## config.mk

```make
export PLATFORM = ihp-sg13g2
export DESIGN_NAME = if_stage_fetch
export DESIGN_NICKNAME = d
export VERILOG_FILES = /design/src/rtl/if_stage_fetch.sv
export SDC_FILE = /design/constraint.sdc
export NUM_CORES = 1
export LEC_CHECK = 0
export ABC_AREA = 1
export ABC_CLOCK_PERIOD_IN_PS = 2260
export BUFFER_PORTS_ARGS = -buffer_cell sg13g2_buf_4
export CELL_PAD_IN_SITES_DETAIL_PLACEMENT = 1
export CELL_PAD_IN_SITES_GLOBAL_PLACEMENT = 2
export CORE_UTILIZATION = 29
export DETAILED_ROUTE_END_ITERATION = 8
export GPL_TIMING_DRIVEN = 0
export HOLD_SLACK_MARGIN = 0.03
export PLACE_DENSITY_LB_ADDON = 0.1
export REMOVE_ABC_BUFFERS = 1
export SLEW_MARGIN = 20
export SYNTH_ARGS = -nofsm -noshare
export SYNTH_HDL_FRONTEND = slang
export SYNTH_SLANG_ARGS = --single-unit
```

## constraint.sdc

```tcl
create_clock -name clk -period 2.26 [get_ports clk]
set_input_delay 0.113 -clock clk [delete_from_list [all_inputs] [get_ports clk]]
set_output_delay 0.113 -clock clk [all_outputs]
set_load 0.01 [all_outputs]
```

## src/rtl/if_stage_fetch.sv

```systemverilog
// Instruction fetch: owns the PC, drives imem_addr, captures the returned word into IF/ID.
// Latency: imem_addr = pc combinationally; the instruction at pc appears in IF/ID after one edge.
// Backpressure: stall holds pc/IF/ID/count; redirect flushes; an out-of-bounds or misaligned target halts until reset.
module if_stage_fetch #(
   parameter logic [63:0] RESET_PC   = 64'h0,
   parameter int unsigned IMEM_BYTES = 512,
   parameter logic [31:0] NOP_INSTR  = 32'h00000013
) (
   input  logic        clk,
   input  logic        reset,
   input  logic        start,
   input  logic        stall,
   input  logic        redirect,
   input  logic [63:0] redirect_pc,
   output logic [63:0] imem_addr,
   input  logic [31:0] imem_instr,
   output logic [63:0] if_id_pc,
   output logic [31:0] if_id_instr,
   output logic        if_id_valid,
   output logic [63:0] pc,
   output logic        halted,
   output logic [1:0]  fault_code,
   output logic [31:0] fetch_count
);

   localparam logic [63:0] LAST_ADDR = 64'(IMEM_BYTES - 4);

   localparam logic [1:0] FAULT_NONE  = 2'b00;
   localparam logic [1:0] FAULT_OOB   = 2'b01;
   localparam logic [1:0] FAULT_ALIGN = 2'b10;

   typedef enum logic [1:0] {
      S_IDLE = 2'd0,
      S_RUN  = 2'd1,
      S_HALT = 2'd2
   } state_t;

   state_t      r_state;
   logic [63:0] r_pc;
   logic [63:0] r_if_id_pc;
   logic [31:0] r_if_id_instr;
   logic        r_if_id_valid;
   logic [1:0]  r_fault_code;
   logic [31:0] r_fetch_count;

   state_t      w_state_nxt;
   logic [63:0] w_pc_nxt;
   logic [63:0] w_if_id_pc_nxt;
   logic [31:0] w_if_id_instr_nxt;
   logic        w_if_id_valid_nxt;
   logic [1:0]  w_fault_code_nxt;
   logic [31:0] w_fetch_count_nxt;
   logic        w_oob;
   logic        w_bubble;

   // Memory data is only meaningful while pc addresses a full word inside the array.
   assign w_oob = (r_pc > LAST_ADDR);

   // State and pipeline register update; reset overrides everything.
   always_ff @(posedge clk) begin
      if (reset) begin
         r_state       <= S_IDLE;
         r_pc          <= RESET_PC;
         r_if_id_pc    <= 64'h0;
         r_if_id_instr <= NOP_INSTR;
         r_if_id_valid <= 1'b0;
         r_fault_code  <= FAULT_NONE;
         r_fetch_count <= 32'h0;
      end else begin
         r_state       <= w_state_nxt;
         r_pc          <= w_pc_nxt;
         r_if_id_pc    <= w_if_id_pc_nxt;
         r_if_id_instr <= w_if_id_instr_nxt;
         r_if_id_valid <= w_if_id_valid_nxt;
         r_fault_code  <= w_fault_code_nxt;
         r_fetch_count <= w_fetch_count_nxt;
      end
   end

   // Next-state: in RUN the priority is redirect, then bounds fault, then stall, then normal fetch.
   always_comb begin
      w_state_nxt       = r_state;
      w_pc_nxt          = r_pc;
      w_if_id_pc_nxt    = r_if_id_pc;
      w_if_id_instr_nxt = r_if_id_instr;
      w_if_id_valid_nxt = r_if_id_valid;
      w_fault_code_nxt  = r_fault_code;
      w_fetch_count_nxt = r_fetch_count;
      w_bubble          = 1'b0;

      case (r_state)
         S_IDLE: begin
            if (start) begin
               w_state_nxt = S_RUN;
            end
         end
         S_RUN: begin
            if (redirect) begin
               w_bubble = 1'b1;
               if (redirect_pc[1:0] == 2'b00) begin
                  w_pc_nxt = redirect_pc;
               end else begin
                  w_state_nxt      = S_HALT;
                  w_fault_code_nxt = FAULT_ALIGN;
               end
            end else if (w_oob) begin
               w_bubble         = 1'b1;
               w_state_nxt      = S_HALT;
               w_fault_code_nxt = FAULT_OOB;
            end else if (!stall) begin
               w_pc_nxt          = r_pc + 64'd4;
               w_if_id_pc_nxt    = r_pc;
               w_if_id_instr_nxt = imem_instr;
               w_if_id_valid_nxt = 1'b1;
               if (r_fetch_count != 32'hFFFFFFFF) begin
                  w_fetch_count_nxt = r_fetch_count + 32'd1;
               end
            end
         end
         S_HALT: begin
            // Everything holds; only reset leaves HALT.
         end
         default: begin
            w_state_nxt = S_HALT;
            w_bubble    = 1'b1;
         end
      endcase

      // A flush or fault replaces whatever IF/ID would have captured with a bubble.
      if (w_bubble) begin
         w_if_id_pc_nxt    = 64'h0;
         w_if_id_instr_nxt = NOP_INSTR;
         w_if_id_valid_nxt = 1'b0;
      end
   end

   assign imem_addr   = r_pc;
   assign pc          = r_pc;
   assign if_id_pc    = r_if_id_pc;
   assign if_id_instr = r_if_id_instr;
   assign if_id_valid = r_if_id_valid;
   assign halted      = (r_state == S_HALT);
   assign fault_code  = r_fault_code;
   assign fetch_count = r_fetch_count;

endmodule

```

==> flow_summary.ini, run 1 <==
[run_status]
outcome = complete, but fails checks
violations = max-fanout violations, negative setup slack

[sta]
setup_ws_ns = -0.165
tightest_slew_ns = 0.338
setup_tns_ns = -1.58
finalSetupViolations = 25
fanout_violations = 1
drv_slew = 0
relSlewSlack = 0.865
fin_crit_sh = 1.07
max_freq_ghz = 0.412
hold_slack_ns = 0.0538
hold_violations = 0
clock_skew_ns = 0.00794
period_minus_slack_ns = 2.42
grt_setup_unrepaired = true

[final_layout]
nNetsFinal = 1991
fin_area_mm2 = 0.0287
drive_gt1_frac = 0.323
syn2layout_area_growth_pct = 63.1
antenna_cells = 0

[routing]
drt-total-wl_um = 57100
vias = 9718
first_pass_iters = 4
wl_metal4_um = 429
route.detailed.drc = 0
wl_per_cell_um = 30.2
viasPerCell = 5.13
dr.first_iter.drc_count = 418
wl_metal3_um = 24500
metal2Wirelength_um = 32100
ant_nets = 0

[cts]
cts_buffers = 49
clock_path_buffers = 3
htree_levels = 5
cts.clk_slew.worst_paths_ns = 0.03
cts_tree = done
worstSkewPairLatency_ns = 0.38
clock-root-buffer = buf_8
cts.sinks = 197

[setup_path]
end_kind = flip-flop
r2r_slack_ns = -0.16
critPathSlowestCell = dfrbpq_2
worstPathRequired_ns = 2.51
path_cells = nand2_2 > nor3_2 > nand4_1 > buf_4 > nor3_2 > buf_2 > nand3_1 > nor3_2 > nand3_1 > buf_1 > nand3b_1 > buf_1 > nor3_2 > nand2_2 > inv_4 > nand3_1 > xor2_1 > a21o_1 > a21oi_1
crit_fanout = 3
path_common_cell = nor3_2
startpoint_type = flip-flop
cp_data_arrival_time_ns = 2.67
path_class = flip-flop to flip-flop
slowest_delay_ns = 0.19

[pwr]
p_int_w = 0.00748
ir_worst_vdd_mv = 6.19
p_comb_frac = 0.111
seq_power_share = 0.535
power_switching_w = 0.00173
power-per-cell-area_mw_per_mm2 = 321
p_sw_frac = 0.188
p_leak_nw = 1990
pwr-share-clk = 0.353

[place]
pre_cts_ws_ns = -1.06
gp_congestion = 0.564
dp_hpwl_um = 43800
placed_area_mm2 = 0.0240
port_buffers = 360

[synth]
ys_seq_area_frac = 0.548
synth_area_per_cell_um2 = 15.7
ys.flop_type = dfrbpq_1
yosys.area.top_type_share = 0.548
ys_ff_latch = 197
ys_top_cells_by_area = dfrbpq_1 (55%), a21oi_1 (6.4%), buf_1 (5.4%), o21ai_1 (5.0%), nand2_1 (4.8%)
synthTopCellsByCount = dfrbpq_1 (197), buf_1 (130), a21oi_1 (125), inv_1 (124), nand2_1 (116)
syn_area_mm2 = 0.0176
netlist_instances = 1120
yosysMostFrequentCell = dfrbpq_1
synth_cell_types = 30
synth_top_cell_by_area = dfrbpq_1
ys_warn_count = 1

[floorplan]
tap_cells = 0
core-area_mm2 = 0.0595
initial_core_util = 0.296
die_area_mm2 = 0.0792
die_h_um = 281
dieWidth_um = 281
placementRows = 64
ios = 361

[hold_path]
holdCritPathClass = input pin to flip-flop

[grt]
antenna_found_initial = 0
grt_max_degree = 17
grt_pass1_vias = 10700
grt.overflow.total = 0
grt_pass1_wl_um = 84900
gr-usage-all-layers = 0.0939

[flow_run]
drv_cap = 0
## registers in the layout, indices dropped and copies added, names as in the netlist
name / flops
imem_addr: 64
fault_code: 2
if_id_instr: 32
if_id_pc: 64
r_state: 2
fetch_count: 32
if_id_valid: 1
## power by group through the flow
| stage | Combinational, W | Clock [W] | Sequential [W] |
|---|---|---|---|
| after floorplan | 0.000278 | 0 | 0.00498 |
| after global placement | 0.000738 | 0 | 0.00498 |
| after detailed placement | 0.000801 | 0 | 0.00498 |
| after CTS | 0.000969 | 0.00333 | 0.00493 |
| after global routing | 0.00113 | 0.00348 | 0.00494 |
| final | 0.00102 | 0.00325 | 0.00493 |
## layout make-up
type	instances	area [µm²]
sequential	197	9700
timing repair buffer	654	8560
clock inverter	5	27.2
multi-input combinational	666	6780
fill	4009	30700
inverter	125	720
clock buffer	49	1500
tie	197	1430
## layer usage
| layer | GRT usage | share of wire | up-vias |
|---|---|---|---|
| Metal1 | - | - | 5183 |
| Metal2 | 0.238 | 0.56 | 4474 |
| Metal3 | 0.146 | 0.43 | 61 |
| Metal4 | 0.00146 | 0.0075 | 0 |
| Metal5 | 0 | 0 | - |
## worst max-delay path, delay by kind of cell (launching register included)
family	cells	cell delay, ns
AO/OA/AOI/OAI	2	0.18
XOR/XNOR	1	0.12
buffers and inverters	5	0.51
flip-flops	1	0.19
AND/OR/NAND/NOR	11	1.32
## per-stage QoR
step	std cells	utilization	total power [W]
floorplan	1185	-	0.00526
global placement	1545	0.392	0.00572
detailed placement	1639	0.404	0.00578
CTS	1879	0.473	0.00923
global route	1893	0.483	0.00955
finish	1893	0.483	0.00921
## final timing paths
kind | from | to | cells past startpoint
worst max register to register | imem_addr[3] | imem_addr[48] | 19
worst max-delay path | imem_addr[3] | imem_addr[48] | 19
worst min register to register | if_id_pc[52] | if_id_pc[52] | 1
worst min-delay path | redirect_pc[60] | imem_addr[60] | 4
## cells by family (layout without fill, tap and decap cells)
group                  Yosys count  count (layout)  share of synthesized area
AO/OA/AOI/OAI                  262             262                      0.143
XOR/XNOR                        19              19                     0.0157
buffers and inverters          256             833                     0.0928
flip-flops                     197             197                      0.548
other                            1             197                   0.000412
AND/OR/NAND/NOR                385             385                      0.200
## repair_timing
item	CTS	global route
hold endpoints to repair	93	1
gates resized for setup	100	110
setup buffers	105	40
endpoints found under the setup margin	180	148
pin swaps	38	50
hold buffers	96	1
## cells in the final DEF, fill, tap and decap left out, types with 10 or more instances in the layout
cell type	Yosys	final
inv_1	124	116
nand4_1	14	14
buf_2	1	39
a21o_1	27	27
o21ai_1	98	98
nor3_2	5	24
nand2_1	116	96
buf_1	130	136
a21oi_2	1	17
dlygate4sd3_1	0	97
nor4_1	18	11
nor3_1	51	32
dfrbpq_2	0	28
nor2_1	57	40
inv_2	1	10
a21oi_1	125	109
buf_4	0	372
buf_8	0	43
nor2_2	3	20
tiehi	1	197
and3_1	60	60
xnor2_1	11	11
dfrbpq_1	197	169
nand3_1	28	28
buf_16	0	16
nand2_2	1	21
Note: power is estimated with default switching activity, not from simulation.
==> run 2: changes to the inputs <==
--- a/config.mk
+++ b/config.mk
@@ -8,7 +8,7 @@
 export ABC_AREA = 1
 export ABC_CLOCK_PERIOD_IN_PS = 2260
 export BUFFER_PORTS_ARGS = -buffer_cell sg13g2_buf_4
-export CELL_PAD_IN_SITES_DETAIL_PLACEMENT = 1
+export CELL_PAD_IN_SITES_DETAIL_PLACEMENT = 0
 export CELL_PAD_IN_SITES_GLOBAL_PLACEMENT = 2
 export CORE_UTILIZATION = 29
 export DETAILED_ROUTE_END_ITERATION = 8
==> run 2 against run 1 <==
Compared with the run above: the flow still finishes with violations (max-fanout violations, negative setup slack); setup slack worse by 0.059 ns; wire length is 5.0% lower; clock power hardly changed; die area stayed put; sequential power hardly changed; worst hold slack worse by 0.018 ns; clock-buffer cell count stayed put; sequential share of layout area is 0.097 points lower; final cell count is 0.21% higher; largest power group unchanged.
==> flow_summary.ini, run 2 (synthesis results as in run 1) <==
[run_status]
outcome = complete, but fails checks
violations = max-fanout violations, negative setup slack

[sta]
max_freq_ghz = 0.403
period_minus_slack_ns = 2.48
tightest_slew_ns = 0.309
finalSetupViolations = 19
clock_skew_ns = 0.0231
grt_setup_unrepaired = true
relSlewSlack = 0.877
fanout_violations = 1
drv_slew = 0
fin_crit_sh = 1.10
setup_ws_ns = -0.224
hold_violations = 0

[setup_path]
worstSetupEndpoint = imem_addr[57]
r2r-start = imem_addr[3]
cp_data_arrival_time_ns = 2.75
rr_endpoint = imem_addr[57]
ff2ff_path_depth = 19
end_kind = flip-flop
r2r_slack_ns = -0.22
crit_fanout = 3
path_class = flip-flop to flip-flop
worstPathRequired_ns = 2.52
startpoint_type = flip-flop
crit_start = imem_addr[3]

[cts]
cts.clk_slew.worst_paths_ns = 0.03
worstSkewPairLatency_ns = 0.39
cts_tree = done
cts.sinks = 197
cts_buffers = 49
htree_levels = 5
clock-root-buffer = buf_8
clock_path_buffers = 3

[floorplan]
die_h_um = 281
die_area_mm2 = 0.0792
initial_core_util = 0.296
dieWidth_um = 281
tap_cells = 0
core-area_mm2 = 0.0595
placementRows = 64
ios = 361

[hold_path]
holdCritPathClass = input pin to flip-flop

[grt]
grt_max_degree = 17
grt_pass1_vias = 10200
grt.overflow.total = 0
grt_pass1_wl_um = 79200
gr-usage-all-layers = 0.0880
antenna_found_initial = 0

[pwr]
ir_worst_vdd_mv = 5.72
totalPowerFinal_w = 0.00920
power-per-cell-area_mw_per_mm2 = 320
p_leak_nw = 2130

[final_layout]
final_common_cell = buf_4
antenna_cells = 0
syn2layout_area_growth_pct = 63.2
drive_gt1_frac = 0.303
utilization = 0.483
final_cell_mix = buf_4 (370), tiehi (197), dfrbpq_1 (181)
fin_area_mm2 = 0.0287
nNetsFinal = 1995
finalNonFillerCells = 1897

[place]
dp_hpwl_um = 42000
placed_area_mm2 = 0.0240
port_buffers = 360
pre_cts_ws_ns = -1.03
numPlacedInstances = 1639
gp_congestion = 0.564

[routing]
viasPerCell = 5.05
vias = 9584
route.detailed.drc = 0
wl_per_cell_um = 28.6
dr.first_iter.drc_count = 486
drt-total-wl_um = 54200
first_pass_iters = 4
ant_nets = 0

[flow_run]
drv_cap = 0
## run 2: stage by stage
stage          TNS, ns  hold WS (ns)
3_3_place_gp   -467.70         0.276
3_5_place_dp    -88.76         0.277
6_report         -1.72        0.0362
2_1_floorplan  -103.86         0.163
5_1_grt          -9.57        0.0398
4_1_cts          -2.67        0.0387
## run 2: power breakdown
part / switching (W) / total, W / internal (W)
Sequential: 0.0000790 / 0.00493 / 0.00486
Combinational: 0.000500 / 0.00103 / 0.000530
Clock: 0.00112 / 0.00324 / 0.00211
## run 2: worst min path at each step
stage                         start             to  slack, ns  cells after the start
floorplan                     reset  imem_addr[60]       0.16                      1
CTS                 redirect_pc[60]  imem_addr[60]       0.04                      4
finish               redirect_pc[1]  imem_addr[17]       0.04                      4
global placement       if_id_pc[60]   if_id_pc[60]       0.28                      1
detailed placement     if_id_pc[50]   if_id_pc[50]       0.28                      1
global route        redirect_pc[60]  imem_addr[60]       0.04                      4
## run 2: layout make-up
class,instances,area (µm²)
clock buffers,49,1500
clock inverters,5,27.2
fillers,3534,30700
inverters,125,724
multi-input cells,666,6740
flip-flops and latches,197,9680
tie cells,197,1430
repair buffers,658,8640
## run 2: metal layers
layer   vias to the layer above  track usage  wire length (µm)
Metal3                       75        0.141             24000
Metal4                        2     0.000755               501
Metal5                        -            0                 4
Metal2                     4326        0.218             29800
Metal1                     5181            -                 -
## run 2: worst max-delay path, stage by stage (launching register included)
cell,delay (ns)
dfrbpq_2,0.19
nand2_2,0.09
nor3_2,0.16
nand4_1,0.13
buf_4,0.12
nor3_2,0.09
nand4_1,0.12
buf_1,0.11
nor3_2,0.12
nand4_1,0.16
nor3_2,0.18
buf_2,0.13
nand2_2,0.06
buf_1,0.08
nor3_2,0.16
buf_1,0.11
nand2b_1,0.08
nor2b_1,0.10
o21ai_1,0.08
a21oi_1,0.07
## run 2: repair_timing
action                                 4_1_cts  5_1_grt
endpoints found under the hold margin       93        2
setup buffers                               65       71
pin swaps                                   28       50
setup endpoints to repair                  180      144
cloned                                       0        0
gates resized for setup                     84      101
hold buffers                                94        3
==> run 3: changes to the inputs <==
--- a/config.mk
+++ b/config.mk
@@ -8,6 +8,7 @@
 export ABC_AREA = 1
 export ABC_CLOCK_PERIOD_IN_PS = 2260
 export BUFFER_PORTS_ARGS = -buffer_cell sg13g2_buf_4
+export CAP_MARGIN = 20
 export CELL_PAD_IN_SITES_DETAIL_PLACEMENT = 0
 export CELL_PAD_IN_SITES_GLOBAL_PLACEMENT = 2
 export CORE_UTILIZATION = 29
==> constraint.sdc (replaced) <==
create_clock -name clk -period 2.26 [get_ports clk]
set_input_delay 0.452 -clock clk [delete_from_list [all_inputs] [get_ports clk]]
set_output_delay 0.452 -clock clk [all_outputs]
set_load 0.01 [all_outputs]
==> run 3 against run 2 <==
Compared with the run above: the flow still finishes with violations (max-fanout violations, negative setup slack); wire length down 2.0%; first-iteration DRC count decreased by 18%; largest cell class unchanged; critical path depth rose by 1; sequential share of layout area rose by 2.3 points.
==> flow_summary.ini, run 3 (synthesis results as in run 1) <==
[final_layout]
drive_gt1_frac = 0.331
antenna_cells = 0
syn2layout_area_growth_pct = 53.0
nNetsFinal = 1881
regArea_mm2 = 0.00971
finalNonFillerCells = 1783
final_common_cell = buf_4
final_cell_mix = buf_4 (372), tiehi (197), dfrbpq_1 (165)
utilization = 0.453
multiInputGateArea_mm2 = 0.00673
fin_area_mm2 = 0.0270
fillers = 3643

[floorplan]
ios = 361
die_h_um = 281
placementRows = 64
dieWidth_um = 281
initial_core_util = 0.296
die_area_mm2 = 0.0792
core-area_mm2 = 0.0595
tap_cells = 0

[sta]
tightest_slew_ns = 0.300
max_freq_ghz = 0.420
setup_tns_ns = -1.12
period_minus_slack_ns = 2.38
relSlewSlack = 0.880
drv_slew = 0
setup_ws_ns = -0.122
grt_setup_unrepaired = true
fin_crit_sh = 1.05
hold_violations = 0
finalSetupViolations = 18
clock_skew_ns = 0.0127
fanout_violations = 1

[setup_path]
cp_data_arrival_time_ns = 2.64
startpoint_type = flip-flop
end_kind = flip-flop
crit_fanout = 3
worstPathRequired_ns = 2.51
path_class = flip-flop to flip-flop
ff2ff_path_depth = 20

[place]
dp_hpwl_um = 42000
numPlacedInstances = 1639
pre_cts_ws_ns = -1.37
placed_area_mm2 = 0.0240
port_buffers = 360
gp_congestion = 0.564

[hold_path]
hold_path_depth = 3
holdCritPathClass = input pin to flip-flop

[routing]
wl_per_cell_um = 29.8
route.detailed.drc = 0
dr.first_iter.drc_count = 399
vias = 9180
first_pass_iters = 4
drt-total-wl_um = 53100
viasPerCell = 5.15
ant_nets = 0

[cts]
clock_path_buffers = 3
cts_tree = done
cts_buffers = 49
htree_levels = 5
clock-root-buffer = buf_8
cts.clk_slew.worst_paths_ns = 0.03
cts.sinks = 197
worstSkewPairLatency_ns = 0.38

[pwr]
ir_worst_vdd_mv = 18.3
p_leak_nw = 2210
power-per-cell-area_mw_per_mm2 = 336

[grt]
grt_max_degree = 17
grt_pass1_vias = 9891
grt_pass1_wl_um = 77800
gr-usage-all-layers = 0.0871
antenna_found_initial = 0
grt.overflow.total = 0

[flow_run]
drv_cap = 0

[run_status]
violations = max-fanout violations, negative setup slack
outcome = complete, but fails checks
-- run 3: cell count changes in the layout (fill, tap and decap cells not counted), sizes merged --
cell and change:
dlygate4sd3 -97, buf -17
-- run 3: worst max-delay path, cell delays in order, from the launching register on --
cell,delay (ns)
dfrbpq_2,0.19
nand2_2,0.08
nor3_2,0.17
nand4_1,0.14
buf_4,0.12
nor3_2,0.09
nand4_1,0.13
buf_1,0.11
nor3_2,0.12
nand4_1,0.17
nor3_2,0.10
buf_2,0.12
buf_2,0.09
nand2_2,0.06
buf_1,0.09
inv_2,0.05
nand2_2,0.06
nor2_2,0.10
xnor2_1,0.11
a21o_1,0.13
a21oi_2,0.05
-- run 3: final cells by class --
| cell class | count | area share |
|---|---|---|
| tie cells | 197 | 0.0530 |
| multi-input cells | 666 | 0.250 |
| repair buffers | 544 | 0.254 |
| clock inverters | 5 | 0.00101 |
| clock buffers | 49 | 0.0558 |
| flip-flops and latches | 197 | 0.360 |
| inverters | 125 | 0.0264 |
-- run 3: where the power goes --
part           internal, W  switching, W
Clock              0.00211       0.00113
Sequential         0.00486     0.0000755
Combinational     0.000426      0.000470
-- run 3: worst paths after layout --
kind | start | to | slack (ns)
max | imem_addr[3] | imem_addr[46] | -0.12
min reg2reg | if_id_pc[55] | if_id_pc[55] | 0.28
min | imem_instr[3] | if_id_instr[3] | 0.23
max reg2reg | imem_addr[3] | imem_addr[46] | -0.12
-- run 3: repair_timing --
action                                  CTS  global route
pin swaps                                30            43
resized for setup                        94            95
endpoints found under the setup margin  185           118
hold buffers                              0             0
setup buffers                            71            43
-- run 3: metal layers --
metal / track usage / wire length, µm
Metal4: 0.00108 / 667
Metal3: 0.140 / 23800
Metal5: 0 / 0
Metal2: 0.215 / 28700
-- run 3: stage by stage --
step | power (W) | hold slack, ns
finish | 0.00907 | 0.233
global route | 0.00939 | 0.177
CTS | 0.00909 | 0.192
detailed placement | 0.00577 | 0.277
global placement | 0.00572 | 0.276
floorplan | 0.00526 | 0.289
